--- src/rtl/decrypt_requester.sv ---
// ---------------------------------------------------------------------------
// decrypt_requester
//
// Initiator side of the decrypt engine's start/done handshake. The block
// accepts one job at a time from an upstream valid/ready source and sends the
// engine a one-cycle start pulse. It then waits for done under a watchdog. If
// the watchdog expires it re-issues the job up to MAX_RETRY times. Finally it
// returns a response upstream that carries the job id, a timeout flag and the
// number of start pulses issued. Every accepted job therefore ends in exactly
// one response, even when the engine never answers.
//
// Ports
//   clk           : single clock, all logic on posedge
//   rst           : asynchronous, active-high reset
//   job_valid     : upstream job request
//   job_ready     : block can accept a job (high only in IDLE)
//   job_id        : job identifier, captured on accept
//   start         : one-cycle start pulse to the engine
//   done          : engine completion pulse
//   resp_valid    : response available (held until resp_ready)
//   resp_ready    : upstream takes the response
//   resp_id       : captured job_id
//   resp_timeout  : 1 = every attempt timed out
//   resp_attempts : start pulses issued for this job, saturating at 3
//   busy          : block is not idle
//   err_spurious  : sticky, done seen while not waiting for it
// ---------------------------------------------------------------------------
module decrypt_requester #(
  parameter int ID_W      = 4,
  parameter int TIMEOUT   = 16,
  parameter int MAX_RETRY = 2
) (
  input  logic            clk,
  input  logic            rst,
  input  logic            job_valid,
  output logic            job_ready,
  input  logic [ID_W-1:0] job_id,
  output logic            start,
  input  logic            done,
  output logic            resp_valid,
  input  logic            resp_ready,
  output logic [ID_W-1:0] resp_id,
  output logic            resp_timeout,
  output logic [1:0]      resp_attempts,
  output logic            busy,
  output logic            err_spurious
);

  typedef enum logic [1:0] {
    IDLE,
    ISSUE,
    WAIT,
    RESP
  } state_t;

  // The watchdog counts 0 .. TIMEOUT-1 inside one WAIT period.
  localparam int WD_W = $clog2(TIMEOUT);
  localparam logic [WD_W-1:0] WD_LAST = WD_W'(TIMEOUT - 1);

  // A retry counter of at least one bit keeps MAX_RETRY = 0 legal.
  localparam int RT_W = (MAX_RETRY > 0) ? $clog2(MAX_RETRY + 1) : 1;
  localparam logic [RT_W-1:0] RT_MAX = RT_W'(MAX_RETRY);

  state_t          state;
  logic [WD_W-1:0] watchdog;
  logic [RT_W-1:0] retries;

  // NOTE: sequential state uses non-blocking assignments only. The reset
  // branch sits in the same process so that rst acts asynchronously and
  // aborts any in-flight job at once, without producing a response for it.
  always_ff @(posedge clk or posedge rst) begin
    if (rst) begin
      state         <= IDLE;
      watchdog      <= '0;
      retries       <= '0;
      start         <= 1'b0;
      job_ready     <= 1'b1;
      busy          <= 1'b0;
      resp_valid    <= 1'b0;
      resp_id       <= '0;
      resp_timeout  <= 1'b0;
      resp_attempts <= 2'd0;
      err_spurious  <= 1'b0;
    end else begin
      // start is a pulse. It is high only in the cycle that follows a
      // transition into ISSUE.
      start <= 1'b0;

      // A done outside WAIT has no matching request, so it is flagged and
      // otherwise ignored.
      if (done && state != WAIT) begin
        err_spurious <= 1'b1;
      end

      unique case (state)
        IDLE: begin
          if (job_valid && job_ready) begin
            resp_id       <= job_id;
            retries       <= '0;
            resp_attempts <= 2'd0;
            resp_timeout  <= 1'b0;
            job_ready     <= 1'b0;
            busy          <= 1'b1;
            start         <= 1'b1;
            state         <= ISSUE;
          end
        end

        ISSUE: begin
          if (resp_attempts != 2'd3) begin
            resp_attempts <= resp_attempts + 2'd1;
          end
          watchdog <= '0;
          state    <= WAIT;
        end

        WAIT: begin
          // done takes priority over watchdog expiry in the same cycle. A late
          // done from an earlier attempt is accepted as completion.
          if (done) begin
            resp_timeout <= 1'b0;
            resp_valid   <= 1'b1;
            state        <= RESP;
          end else if (watchdog == WD_LAST) begin
            if (retries < RT_MAX) begin
              retries <= retries + 1'b1;
              start   <= 1'b1;
              state   <= ISSUE;
            end else begin
              resp_timeout <= 1'b1;
              resp_valid   <= 1'b1;
              state        <= RESP;
            end
          end else begin
            watchdog <= watchdog + 1'b1;
          end
        end

        RESP: begin
          // The response fields stay frozen until upstream takes them.
          // job_ready rises in the same cycle that resp_valid falls.
          if (resp_ready) begin
            resp_valid <= 1'b0;
            job_ready  <= 1'b1;
            busy       <= 1'b0;
            state      <= IDLE;
          end
        end

        default: state <= IDLE;
      endcase
    end
  end

endmodule
--- config.mk ---
export PLATFORM = ihp-sg13g2
export DESIGN_NAME = decrypt_requester
export DESIGN_NICKNAME = d
export VERILOG_FILES = /design/src/rtl/decrypt_requester.sv
export SDC_FILE = /design/constraint.sdc
export NUM_CORES = 1
export LEC_CHECK = 0
export BUFFER_PORTS_ARGS = -buffer_cell sg13g2_buf_4
export CELL_PAD_IN_SITES_DETAIL_PLACEMENT = 1
export CELL_PAD_IN_SITES_GLOBAL_PLACEMENT = 1
export CORE_UTILIZATION = 28
export CTS_CLUSTER_DIAMETER = 120
export CTS_CLUSTER_SIZE = 7
export DETAILED_ROUTE_END_ITERATION = 6
export GPL_TIMING_DRIVEN = 0
export MAX_ROUTING_LAYER = Metal4
export PLACE_DENSITY = 0.56
export SETUP_SLACK_MARGIN = 0.02
export SYNTH_ARGS = -nofsm -noshare
export SYNTH_HDL_FRONTEND = slang
export SYNTH_SLANG_ARGS = --single-unit
--- constraint.sdc ---
create_clock -name clk -period 1.2 [get_ports clk]
set_clock_uncertainty 0.1 [all_clocks]
set_input_delay 0.18 -clock clk [delete_from_list [all_inputs] [get_ports clk]]
set_output_delay 0.18 -clock clk [all_outputs]
set_load 0.01 [all_outputs]
# == Yosys cells after proc, flatten, opt, wreduce, memory -nomap -nowiden ==
# Index checks and enable logic that the tools add are counted.
# word_totals
ff_bits,20
inputBits,9
word_cells,79
# op_classes
n_addsub,3
order_cmp,1
eq_ne,15
n_mux,33
n_reduce_logical,16
# op_table
op,count
2-bit 2-to-1 mux,10
"2-bit != test, second input constant",9
1-bit 2-to-1 mux,12
3-bit AND reduction,4
1-bit one-hot mux with 2 select lines,5
2-bit nonzero test,5
4-bit 2-to-1 mux,2
2-bit one-hot mux with 2 select lines,2
2-bit one-hot mux with 4 select lines,1
4-bit one-hot mux with 2 select lines,1
4-bit AND reduction,2
"3-bit != test, second input constant",2
5-bit AND reduction,1
"2-bit by 1-bit adder with 2-bit output, second input constant",2
"4-bit by 1-bit adder with 4-bit output, second input constant",1
"2-bit == test, second input constant",2
"4-bit == test, second input constant",1
"2-bit by 1-bit == test with 1-bit output, second input constant",1
1-bit logical AND,2
2-bit logical NOT,1
"2-bit less-than comparator, second input constant",1
2-bit AND reduction,1

# == Longest topological paths before layout ==
# Gate-level depths: netlist of run 1.
# logic_depth
word_depth,5
ltp_mapped,4

# == Least setup slack after synthesis of run 1 ==
# Ideal clock, no wire load.
# synth_path
path_kind,reg-to-reg
start,register watchdog[1]
end,register retries[0]
setup_ns,0.118
arrival_ns,0.695
required_ns,0.982
path_slack_ns,0.287
stages_incl_launch_ff,5
path_buffers,1
cell_sequence,dfrbpq_1 > and4_1 > buf_8 > nand3_1 > mux2_1
# synth_via
elab_chain_cells,3
# synth_lines
item,line,source
"start, declared",65,logic [WD_W-1:0] watchdog;
"start signal, assigned",135,watchdog <= watchdog + 1'b1;
4-bit == test,124,end else if (watchdog == WD_LAST) begin
2-bit != test (no source line),-,
5-bit AND reduction (no source line),-,
"end signal, assigned",126,retries <= retries + 1'b1;
"end, declared",66,logic [RT_W-1:0] retries;
# No other way between the ends.
# A chain may end at the register's enable or synchronous reset.

# == Worst setup path after layout of run 1 ==
# layout_path
start,register state[0]
end,register resp_attempts[1]
# layout_via
elab_chain_cells,3
word_cells_on_any_way,7
cone_classes,eq/ne (3); mux (1); reduce/logical (3)
# layout_lines
item,line,source
"start, declared",64,state_t state;
"start signal, assigned",73,state <= IDLE;
"start signal, assigned",105,state <= ISSUE;
"start signal, assigned",114,state <= WAIT;
2-bit by 1-bit == test with 1-bit output / 2-bit logical NOT (equally long branches),95,unique case (state)
2-bit != test (no source line) / 2-bit nonzero test (equally long branches),-,
3-bit AND reduction (no source line),-,
"end signal, assigned",111,resp_attempts <= resp_attempts + 2'd1;
"end, declared",44,"output logic [1:0] resp_attempts,"
# Several ways; a longest one is shown, not always the timed one.

==> run metrics, run 1 <==
run status completed; Die ar. ~13,000 µm²; DR vias slightly below 800; TNS Setup 0 ns; worst hold start job_id[3]; Net Switching approximately 0.61 mW; Filler cells 417; Slew headroom between 90% and 100%; cts repair resizes 0; vias in the first global route ~900; slowest cell delay on critical path roughly 0.2 ns; GR Layer Usage Metal2 9.73%; worst skew pair latency 0.19 ns; number of I/O pins 21; ant diodes 0; Slew Limit Fails 0; ordered cell list for the critical path buf_2 > buf_1 > inv_1 > nor3_1 > a21o_1; initial antenna violation count 0; Synth Warn # 1; crit path from state[0]; Worst EP arrival 1.05 ns; vias per cell 6.21; Netlist cell types 23; Remaining Overflow, GRT 0; maximum clock frequency 927 MHz; number of port buffers 20; mapped cell area around 1700 µm²; Metal3 Usage GRT around 6.8%; Crit Reg-Reg Startpoint state[0]; Root Driver buf_4; gr busiest metal Metal2; Sequential Power Share between 50% and 60%; Pint roughly 1.8 mW; Required @ worst endpoint around 1.2 ns; area delta synth->final 24.7%; Final WS setup about 0.12 ns; crit path buf inv count 3; Sw Ratio 25.8%; htree depth 2; Tot Pwr around 2.4 mW; total wire length roughly 3400 µm; First DRT Iteration DRCs 38; detailed placement HPWL approximately 2600 µm; Die Span Y 113 µm; RSZ-0062 raised after global routing no; Synth Area per Inst 17.9 µm²; power share of the clock group 12.9%; Critical Path Slowest Stage Cell dfrbpq_1; # Max-Cap Violations 0; Well Taps 0; Setup-failing EPs final 0; CP delay by family, top buffers and inverters; Pleak between 200 and 250 nW; Starting Density 29.1%; synth top area cells dfrbpq_1 58%, mux2_1 5.3%, a21oi_1 4.8%, nand2_1 3.8%, o21ai_1 3.7%; final hold viol count 0; FP Rows 20; layout net count approximately 140; share of layout cells above drive strength 1 24.4%; part of the power in combinational logic 30.5%; drt pass-1 iters 3; crit path capture type register; Synth Register Bits 20; clock sink total 20; antenna-violating nets left 0; Place WS 0.0909 ns; die width roughly 110 µm; first-pass GRT wire length approximately 5500 µm; Max Root-Sink Buffers 2; post-synthesis sequential area ratio a little under three fifths; minimum clock period between 1 and 1.5 ns; area leader, netlist dfrbpq_1; hold_ws 0.0829 ns; HP Class in2reg; share of the synthesized area in the top cell type 57.6%; max-fanout violation count 0; Max FO, Critical Path 8; Tcrit/Tclk final 89.9%; CTS clock-pin slew for the worst setup and hold paths approximately 0.04 ns; Slew @ Worst Pin 0.245 ns; worst vdd ir roughly 11 mV; CTS tree built; CTS Buf Count 5; Synth Instances between 90 and 100; Metal4 Track Usage GR 0%; CP Launch Type register; pin count of the biggest net entering global routing 9; syn nets ~100; gr usage total 5.63%; Core Area about 6000 µm²; PD cells ~1100 nW/µm²; average wire per standard cell 26.7 µm; # DRC 0; routability cong. around 0.56; final core occ between 30% and 40%; Crit Path Class reg2reg
[per-layer routing]
| metal | wire, µm | share of wire, % |
|---|---|---|
| Metal4 | 14 | 0.41 |
| Metal2 | 1810 | 53 |
| Metal5 | 0 | 0 |
| Metal3 | 1560 | 46 |
[kinds of logic after synthesis]
family,after synthesis,synth area share [%]
buffers and inverters,11,5.01
and+or+nand+nor,37,19.1
AOI/OAI and AO/OA,22,13.0
DFF,20,57.6
muxes,5,5.33
[power groups by stage]
| stage | Clock (mW) | Sequential, mW | Combinational [mW] |
|---|---|---|---|
| final | 0.306 | 1.34 | 0.721 |
| after global routing | 0.343 | 1.36 | 0.805 |
| after global placement | 0 | 1.34 | 0.690 |
| after detailed placement | 0 | 1.35 | 0.715 |
| after floorplan | 0 | 1.35 | 0.380 |
| after CTS | 0.314 | 1.34 | 0.723 |
[synthesized netlist by cell type]
cell type,n
nand2_2,1
and2_1,1
buf_8,1
o21ai_1,7
a221oi_1,2
nor2b_1,3
nor3_1,3
nand3_1,4
nand2_1,9
dfrbpq_1,20
or2_1,2
and4_1,1
nand2b_1,5
nand4_1,1
nor2b_2,1
a22oi_1,2
inv_1,8
buf_2,2
nor2_1,5
nor4_1,1
a21o_1,2
a21oi_1,9
mux2_1,5
[placed cells by master, fill, tap and decap left out]
master	synthesis	routed
or2_1	2	2
nor2b_1	3	3
mux2_1	5	5
nand2_2	1	1
nand3_1	4	4
a221oi_1	2	2
nor2_1	5	5
nand2_1	9	9
a21oi_1	9	9
nor3_1	3	3
buf_8	1	1
nor2b_2	1	1
inv_1	8	8
buf_4	0	26
and4_1	1	1
and2_1	1	1
a21o_1	2	2
a22oi_1	2	2
o21ai_1	7	7
nand2b_1	5	5
buf_1	0	6
dfrbpq_1	20	20
buf_2	2	2
nand4_1	1	1
nor4_1	1	1
[final cells by class]
class / count / area [µm²] / area share [%]
Sequential cell: 20 / 980 / 46.2
Multi-Input combinational cell: 64 / 637 / 30.0
Timing Repair Buffer: 27 / 348 / 16.4
Clock buffer: 5 / 72.6 / 3.42
Inverter: 8 / 43.5 / 2.05
Buffer: 3 / 41.7 / 1.97
[worst paths after layout]
kind                       slack, ns               end  depth (start not counted)
hold reg to reg                 0.19      err_spurious                          1
setup reg to reg                0.12  resp_attempts[1]                          5
max in group asynchronous       0.41        resp_id[1]                          4
min in group asynchronous       0.28        resp_id[3]                          3
setup / recovery                0.12  resp_attempts[1]                          5
hold / removal                  0.08        resp_id[3]                          2
[stage by stage]
| stage | cell area (µm²) | cells |
|---|---|---|
| after CTS | 2110 | 126 |
| after floorplan | 1700 | 95 |
| final | 2120 | 127 |
| after global routing | 2120 | 127 |
| after detailed placement | 2040 | 121 |
| after global placement | 1990 | 115 |
[sequential cells by signal (all words and copies together) (netlist names)]
register	count
job_ready	1
start	1
resp_timeout	1
busy	1
resp_attempts	2
retries	2
watchdog	4
state	2
err_spurious	1
resp_id	4
resp_valid	1
[repair_timing]
item,4_1_cts,5_1_grt
setup buffers,0,1
endpoints found under the setup margin,0,1
hold buffers,0,0
Note: power is estimated with default switching activity, not from simulation.
==> run 2: changes to the inputs <==
==> constraint.sdc (replaced) <==
create_clock -name clk -period 1.2 [get_ports clk]
set_clock_uncertainty 0.1 [all_clocks]
set_input_delay 0.06 -clock clk [delete_from_list [all_inputs] [get_ports clk]]
set_output_delay 0.06 -clock clk [all_outputs]
set_load 0.01 [all_outputs]
==> run 2 against run 1 <==
Effect of this change:
- global-route usage grew 0.17 points
- hold slack lost 0.039 ns
- non-clock buffer count grew 6
- sequential power is essentially flat
- first-iteration DRC count grew 18%
- register-to-register slack is essentially flat
- fmax grew 0.20%
- count of clock-buffer cells in the layout is the same
- sequential cell count is the same
- total power grew 0.90%
==> run metrics, run 2 (synthesis gave the netlist of run 1 again) <==
# DRC 0 (unchanged); Slew @ Worst Pin 0.248 ns (+0.00367 ns); FF-to-FF End resp_attempts[1]; Root Driver buf_4; Tcrit/Tclk final 89.8% (-0.18 points); Required @ worst endpoint 1.18 ns (about the same); DR vias 817 (+3.5%); CTS Buf Count 5 (unchanged); ordered cell list for the critical path buf_2 > buf_1 > inv_1 > nor3_1 > a21o_1; largest registers resp_id x4, watchdog x4; Hold Path End state[0]; gr usage total 5.80% (+0.17 points); Setup-failing EPs final 0 (unchanged); pin count of the biggest net entering global routing 9 (unchanged); FP Rows 20 (unchanged); commonest non-fill, non-tap cell in the layout buf_4; FF-to-FF setup slack 0.12 ns (about the same); Starting Density 29.1% (unchanged); CTS tree built; Slew Limit Fails 0 (unchanged); Filler cells 414 (-0.72%); CP delay by family, top buffers and inverters; Remaining Overflow, GRT 0 (unchanged); Crit Reg-Reg Startpoint state[0]; Core Area 5840 µm² (unchanged); ant diodes 0 (unchanged); reg2reg path depth 5 (unchanged); maximum clock frequency 928 MHz (+0.20%); Max FO, Critical Path 8 (unchanged); leading cell types in the layout, fill and taps excluded 26 x buf_4, 20 x dfrbpq_1, 9 x nand2_1, 9 x a21oi_1, 8 x inv_1; TNS Setup 0 ns (unchanged); worst hold start resp_ready; Max Root-Sink Buffers 2 (unchanged); crit path capture type register; initial antenna violation count 0 (unchanged); crit path buf inv count 3 (unchanged); first-pass GRT wire length 5680 µm (+3.4%); PD cells 1070 nW/µm² (-3.7%); hold path depth 4 (+2); antenna-violating nets left 0 (unchanged); Critical Path Slowest Stage Cell dfrbpq_1; Well Taps 0 (unchanged); crit path from state[0]; Die Span Y 113 µm (unchanged); minimum clock period 1.08 ns (-0.00212 ns); max-fanout violation count 0 (unchanged); total wire length 3470 µm (+2.5%); Slew headroom 90.1% (-0.15 points); worst skew pair latency 0.19 ns (about the same); area of the multi-input gates 640 µm² (+0.57%); htree depth 2 (unchanged); drt pass-1 iters 4 (+1); final core occ 38.1% (+1.7 points); HP Class in2reg; CP Launch Type register; Worst EP arrival 1.06 ns (about the same); number of I/O pins 21 (unchanged); area delta synth->final 30.7%; vias in the first global route 919 (+3.5%); Crit Path Class reg2reg; layout net count 144 (+4.3%); routability cong. 0.561 (unchanged); Pleak 229 nW (-2.1%); detailed placement HPWL 2590 µm (unchanged); First DRT Iteration DRCs 45 (+18%); run status completed; Die ar. 12,800 µm² (unchanged); # Max-Cap Violations 0 (unchanged); clock sink total 20 (unchanged); vias per cell 6.14 (-1.1%); slowest cell delay on critical path 0.21 ns (about the same); RSZ-0062 raised after global routing no; average wire per standard cell 26.1 µm (-2.1%); die width 113 µm (unchanged); number of port buffers 20 (unchanged); Register Area 980 µm² (unchanged); share of layout cells above drive strength 1 24.1% (-0.35 points); final hold viol count 0 (unchanged); CTS clock-pin slew for the worst setup and hold paths 0.04 ns (about the same); worst vdd ir 10.7 mV (+0.55%)
-- run 2: worst min-delay path: cells and delay by family --
kind            cells  cell delay, ns
compound gates      1            0.05
buf+inv             1            0.07
simple gates        2            0.13
-- run 2: per-layer routing --
layer	global-route usage, %	up-vias	routed length, µm
Metal5	-	-	0
Metal4	0	0	19
Metal3	6.94	8	1570
Metal2	10.1	390	1880
Metal1	-	419	-
-- run 2: repair_timing --
action | in CTS | in global routing
hold endpoints to repair | 6 | 0
gates resized for setup | 0 | 1
hold buffers | 6 | 0
endpoints found under the setup margin | 0 | 3
setup buffers | 0 | 1
-- run 2: report_power, final --
part / switching (mW) / internal [mW]
Combinational: 0.351 / 0.386
Clock: 0.156 / 0.153
Sequential: 0.108 / 1.23
-- run 2: final cells by class --
type / count / area share, %
sequential: 20 / 44.0
timing repair buffer: 33 / 20.1
buffer: 3 / 1.88
clock buffer: 5 / 3.26
multi-input combinational: 64 / 28.8
inverter: 8 / 1.96
-- run 2: worst max path at each step --
stage	slack, ns	depth (start not counted)	to
2_1_floorplan	0.29	4	retries[0]
5_1_grt	0.04	5	resp_attempts[1]
6_report	0.12	5	resp_attempts[1]
4_1_cts	0.06	6	watchdog[1]
3_3_place_gp	0.23	4	retries[0]
3_5_place_dp	0.09	5	resp_valid
-- run 2: per-stage QoR --
step	total power [mW]	cells	setup WS [ns]	hold slack (ns)	area [µm²]
floorplan	1.73	95	0.287	0.0397	1700
global placement	2.03	115	0.233	0.155	1990
detailed placement	2.06	121	0.0909	0.158	2040
CTS	2.39	132	0.0645	0.0431	2210
global route	2.53	133	0.0372	0.0586	2220
finish	2.39	133	0.123	0.0440	2220
==> run 3: changes to the inputs <==
==> constraint.sdc (replaced) <==
create_clock -name clk -period 1 [get_ports clk]
set_clock_uncertainty 0.1 [all_clocks]
set_input_delay 0.05 -clock clk [delete_from_list [all_inputs] [get_ports clk]]
set_output_delay 0.05 -clock clk [all_outputs]
set_load 0.01 [all_outputs]
==> run 3 against run 2 <==
Effect of this change:
- cell area increased by 6.0%
- fmax grew 14%
- hold slack better by 0.0087 ns
- sequential share of layout area decreased by 2.0 points
- routed wire length increased by 2.8%
- combinational power rose by 41%
- critical path depth down 1
==> run metrics, run 3 (synthesis gave the netlist of run 1 again) <==
run status completed; pin count of the biggest net entering global routing 9 (unchanged); Crit Path Class reg2reg; Slew headroom 89.9% (-0.20 points); DR vias 828 (+1.3%); Slew Limit Fails 0 (unchanged); worst skew pair latency 0.19 ns (about the same); Die ar. 12,800 µm² (unchanged); crit path capture type register; Starting Density 29.1% (unchanged); layout net count 151 (+4.9%); Max Root-Sink Buffers 2 (unchanged); total wire length 3570 µm (+2.8%); PD cells 1290 nW/µm² (+20%); Filler cells 414 (unchanged); Well Taps 0 (unchanged); minimum clock period 0.947 ns (-0.130 ns); drt pass-1 iters 2 (-2); CTS tree built; Tcrit/Tclk final 94.7% (+4.9 points); average wire per standard cell 25.5 µm (-2.3%); final hold viol count 0 (unchanged); TNS Setup 0 ns (unchanged); vias in the first global route 930 (+1.2%); gr usage total 5.86% (+0.057 points); number of I/O pins 21 (unchanged); Setup-failing EPs final 0 (unchanged); Root Driver buf_4; RSZ-0062 raised after global routing yes; first-pass GRT wire length 5720 µm (+0.63%); clock sink total 20 (unchanged); Worst EP arrival 0.92 ns (-0.14 ns); fin cells 140 (+5.3%); die width 113 µm (unchanged); placed cells 121 (unchanged); antenna-violating nets left 0 (unchanged); commonest non-fill, non-tap cell in the layout buf_4; Slew @ Worst Pin 0.254 ns (+0.00510 ns); vias per cell 5.91 (-3.7%); detailed placement HPWL 2590 µm (unchanged); FP Rows 20 (unchanged); htree depth 2 (unchanged); # DRC 0 (unchanged); leading cell types in the layout, fill and taps excluded 26 x buf_4, 14 x dfrbpq_1, 11 x buf_1, 9 x nand2_1, 9 x a21oi_1; CTS Buf Count 5 (unchanged); worst vdd ir 6.05 mV (-43%); Core Area 5840 µm² (unchanged); ant diodes 0 (unchanged); number of port buffers 20 (unchanged); Register Area 991 µm² (+1.1%); First DRT Iteration DRCs 39 (-13%); HP Class in2reg; routability cong. 0.561 (unchanged); initial antenna violation count 0 (unchanged); area delta synth->final 38.5%; CTS clock-pin slew for the worst setup and hold paths 0.04 ns (about the same); CP Launch Type register; maximum clock frequency 1060 MHz (+14%); Die Span Y 113 µm (unchanged); max-fanout violation count 0 (unchanged); Remaining Overflow, GRT 0 (unchanged); # Max-Cap Violations 0 (unchanged); area of the multi-input gates 662 µm² (+3.4%); Pleak 221 nW (-3.3%); DRT Metal2 WL 1950 µm (+3.9%); DR WL Metal4 0 µm (-100%); Max FO, Critical Path 6 (-2); Metal3 wire len 1610 µm (+2.8%); Required @ worst endpoint 0.97 ns (-0.21 ns); largest registers resp_id x4, watchdog x4; share of layout cells above drive strength 1 31.4% (+7.4 points)
run 3: final cells by class:
class | instances | share of cell area [%]
buffer | 3 | 2.39
clock buffer | 5 | 3.08
inverter | 8 | 1.92
multi-input combinational | 64 | 28.1
sequential | 20 | 42.0
timing repair buffer | 40 | 22.5
run 3: critical path: stages, from the launching register on:
cell and delay (ns):
dfrbpq_2 0.20, and4_1 0.18, buf_8 0.09, nand3_1 0.10
mux2_1 0.15
run 3: repair_timing:
action | CTS | global route
setup buffers | 2 | 6
hold buffers | 6 | 0
pin swaps | 1 | 2
gates resized for setup | 7 | 11
setup endpoints to repair | 12 | 11
hold endpoints to repair | 6 | 0
run 3: worst paths after layout:
check / from / slack, ns / cells after the start / to
worst min-delay path: resp_ready / 0.05 / 4 / state[0]
worst max-delay path: watchdog[1] / 0.05 / 4 / retries[0]
max in group asynchronous: rst / 0.32 / 4 / resp_id[1]
worst min register to register: err_spurious / 0.19 / 1 / err_spurious
worst max register to register: watchdog[1] / 0.05 / 4 / retries[0]
min in group asynchronous: rst / 0.15 / 3 / state[0]
run 3: metrics by stage:
step,cell area [µm²],util [%],hold slack (ns),setup slack [ns],power (mW)
finish,2360,40.3,0.0527,0.0530,3.03
global route,2360,40.3,0.0503,0.0105,3.21
global placement,1990,34.1,0.145,0.0330,2.44
CTS,2250,38.6,0.0332,0.0163,2.91
detailed placement,2040,34.8,0.148,-0.109,2.48
floorplan,1700,-,0.0297,0.0866,2.07
run 3: layer usage:
metal / GRT usage [%] / up-vias / share of wire [%]
Metal2: 10.3 / 398 / 55
Metal5: - / - / 0
Metal4: 0 / 0 / 0
Metal1: - / 430 / -
Metal3: 6.94 / 0 / 45
run 3: power breakdown:
group / switching [mW] / internal (mW)
combinational: 0.463 / 0.580
sequential: 0.125 / 1.49
clock: 0.187 / 0.184
total: 0.775 / 2.26
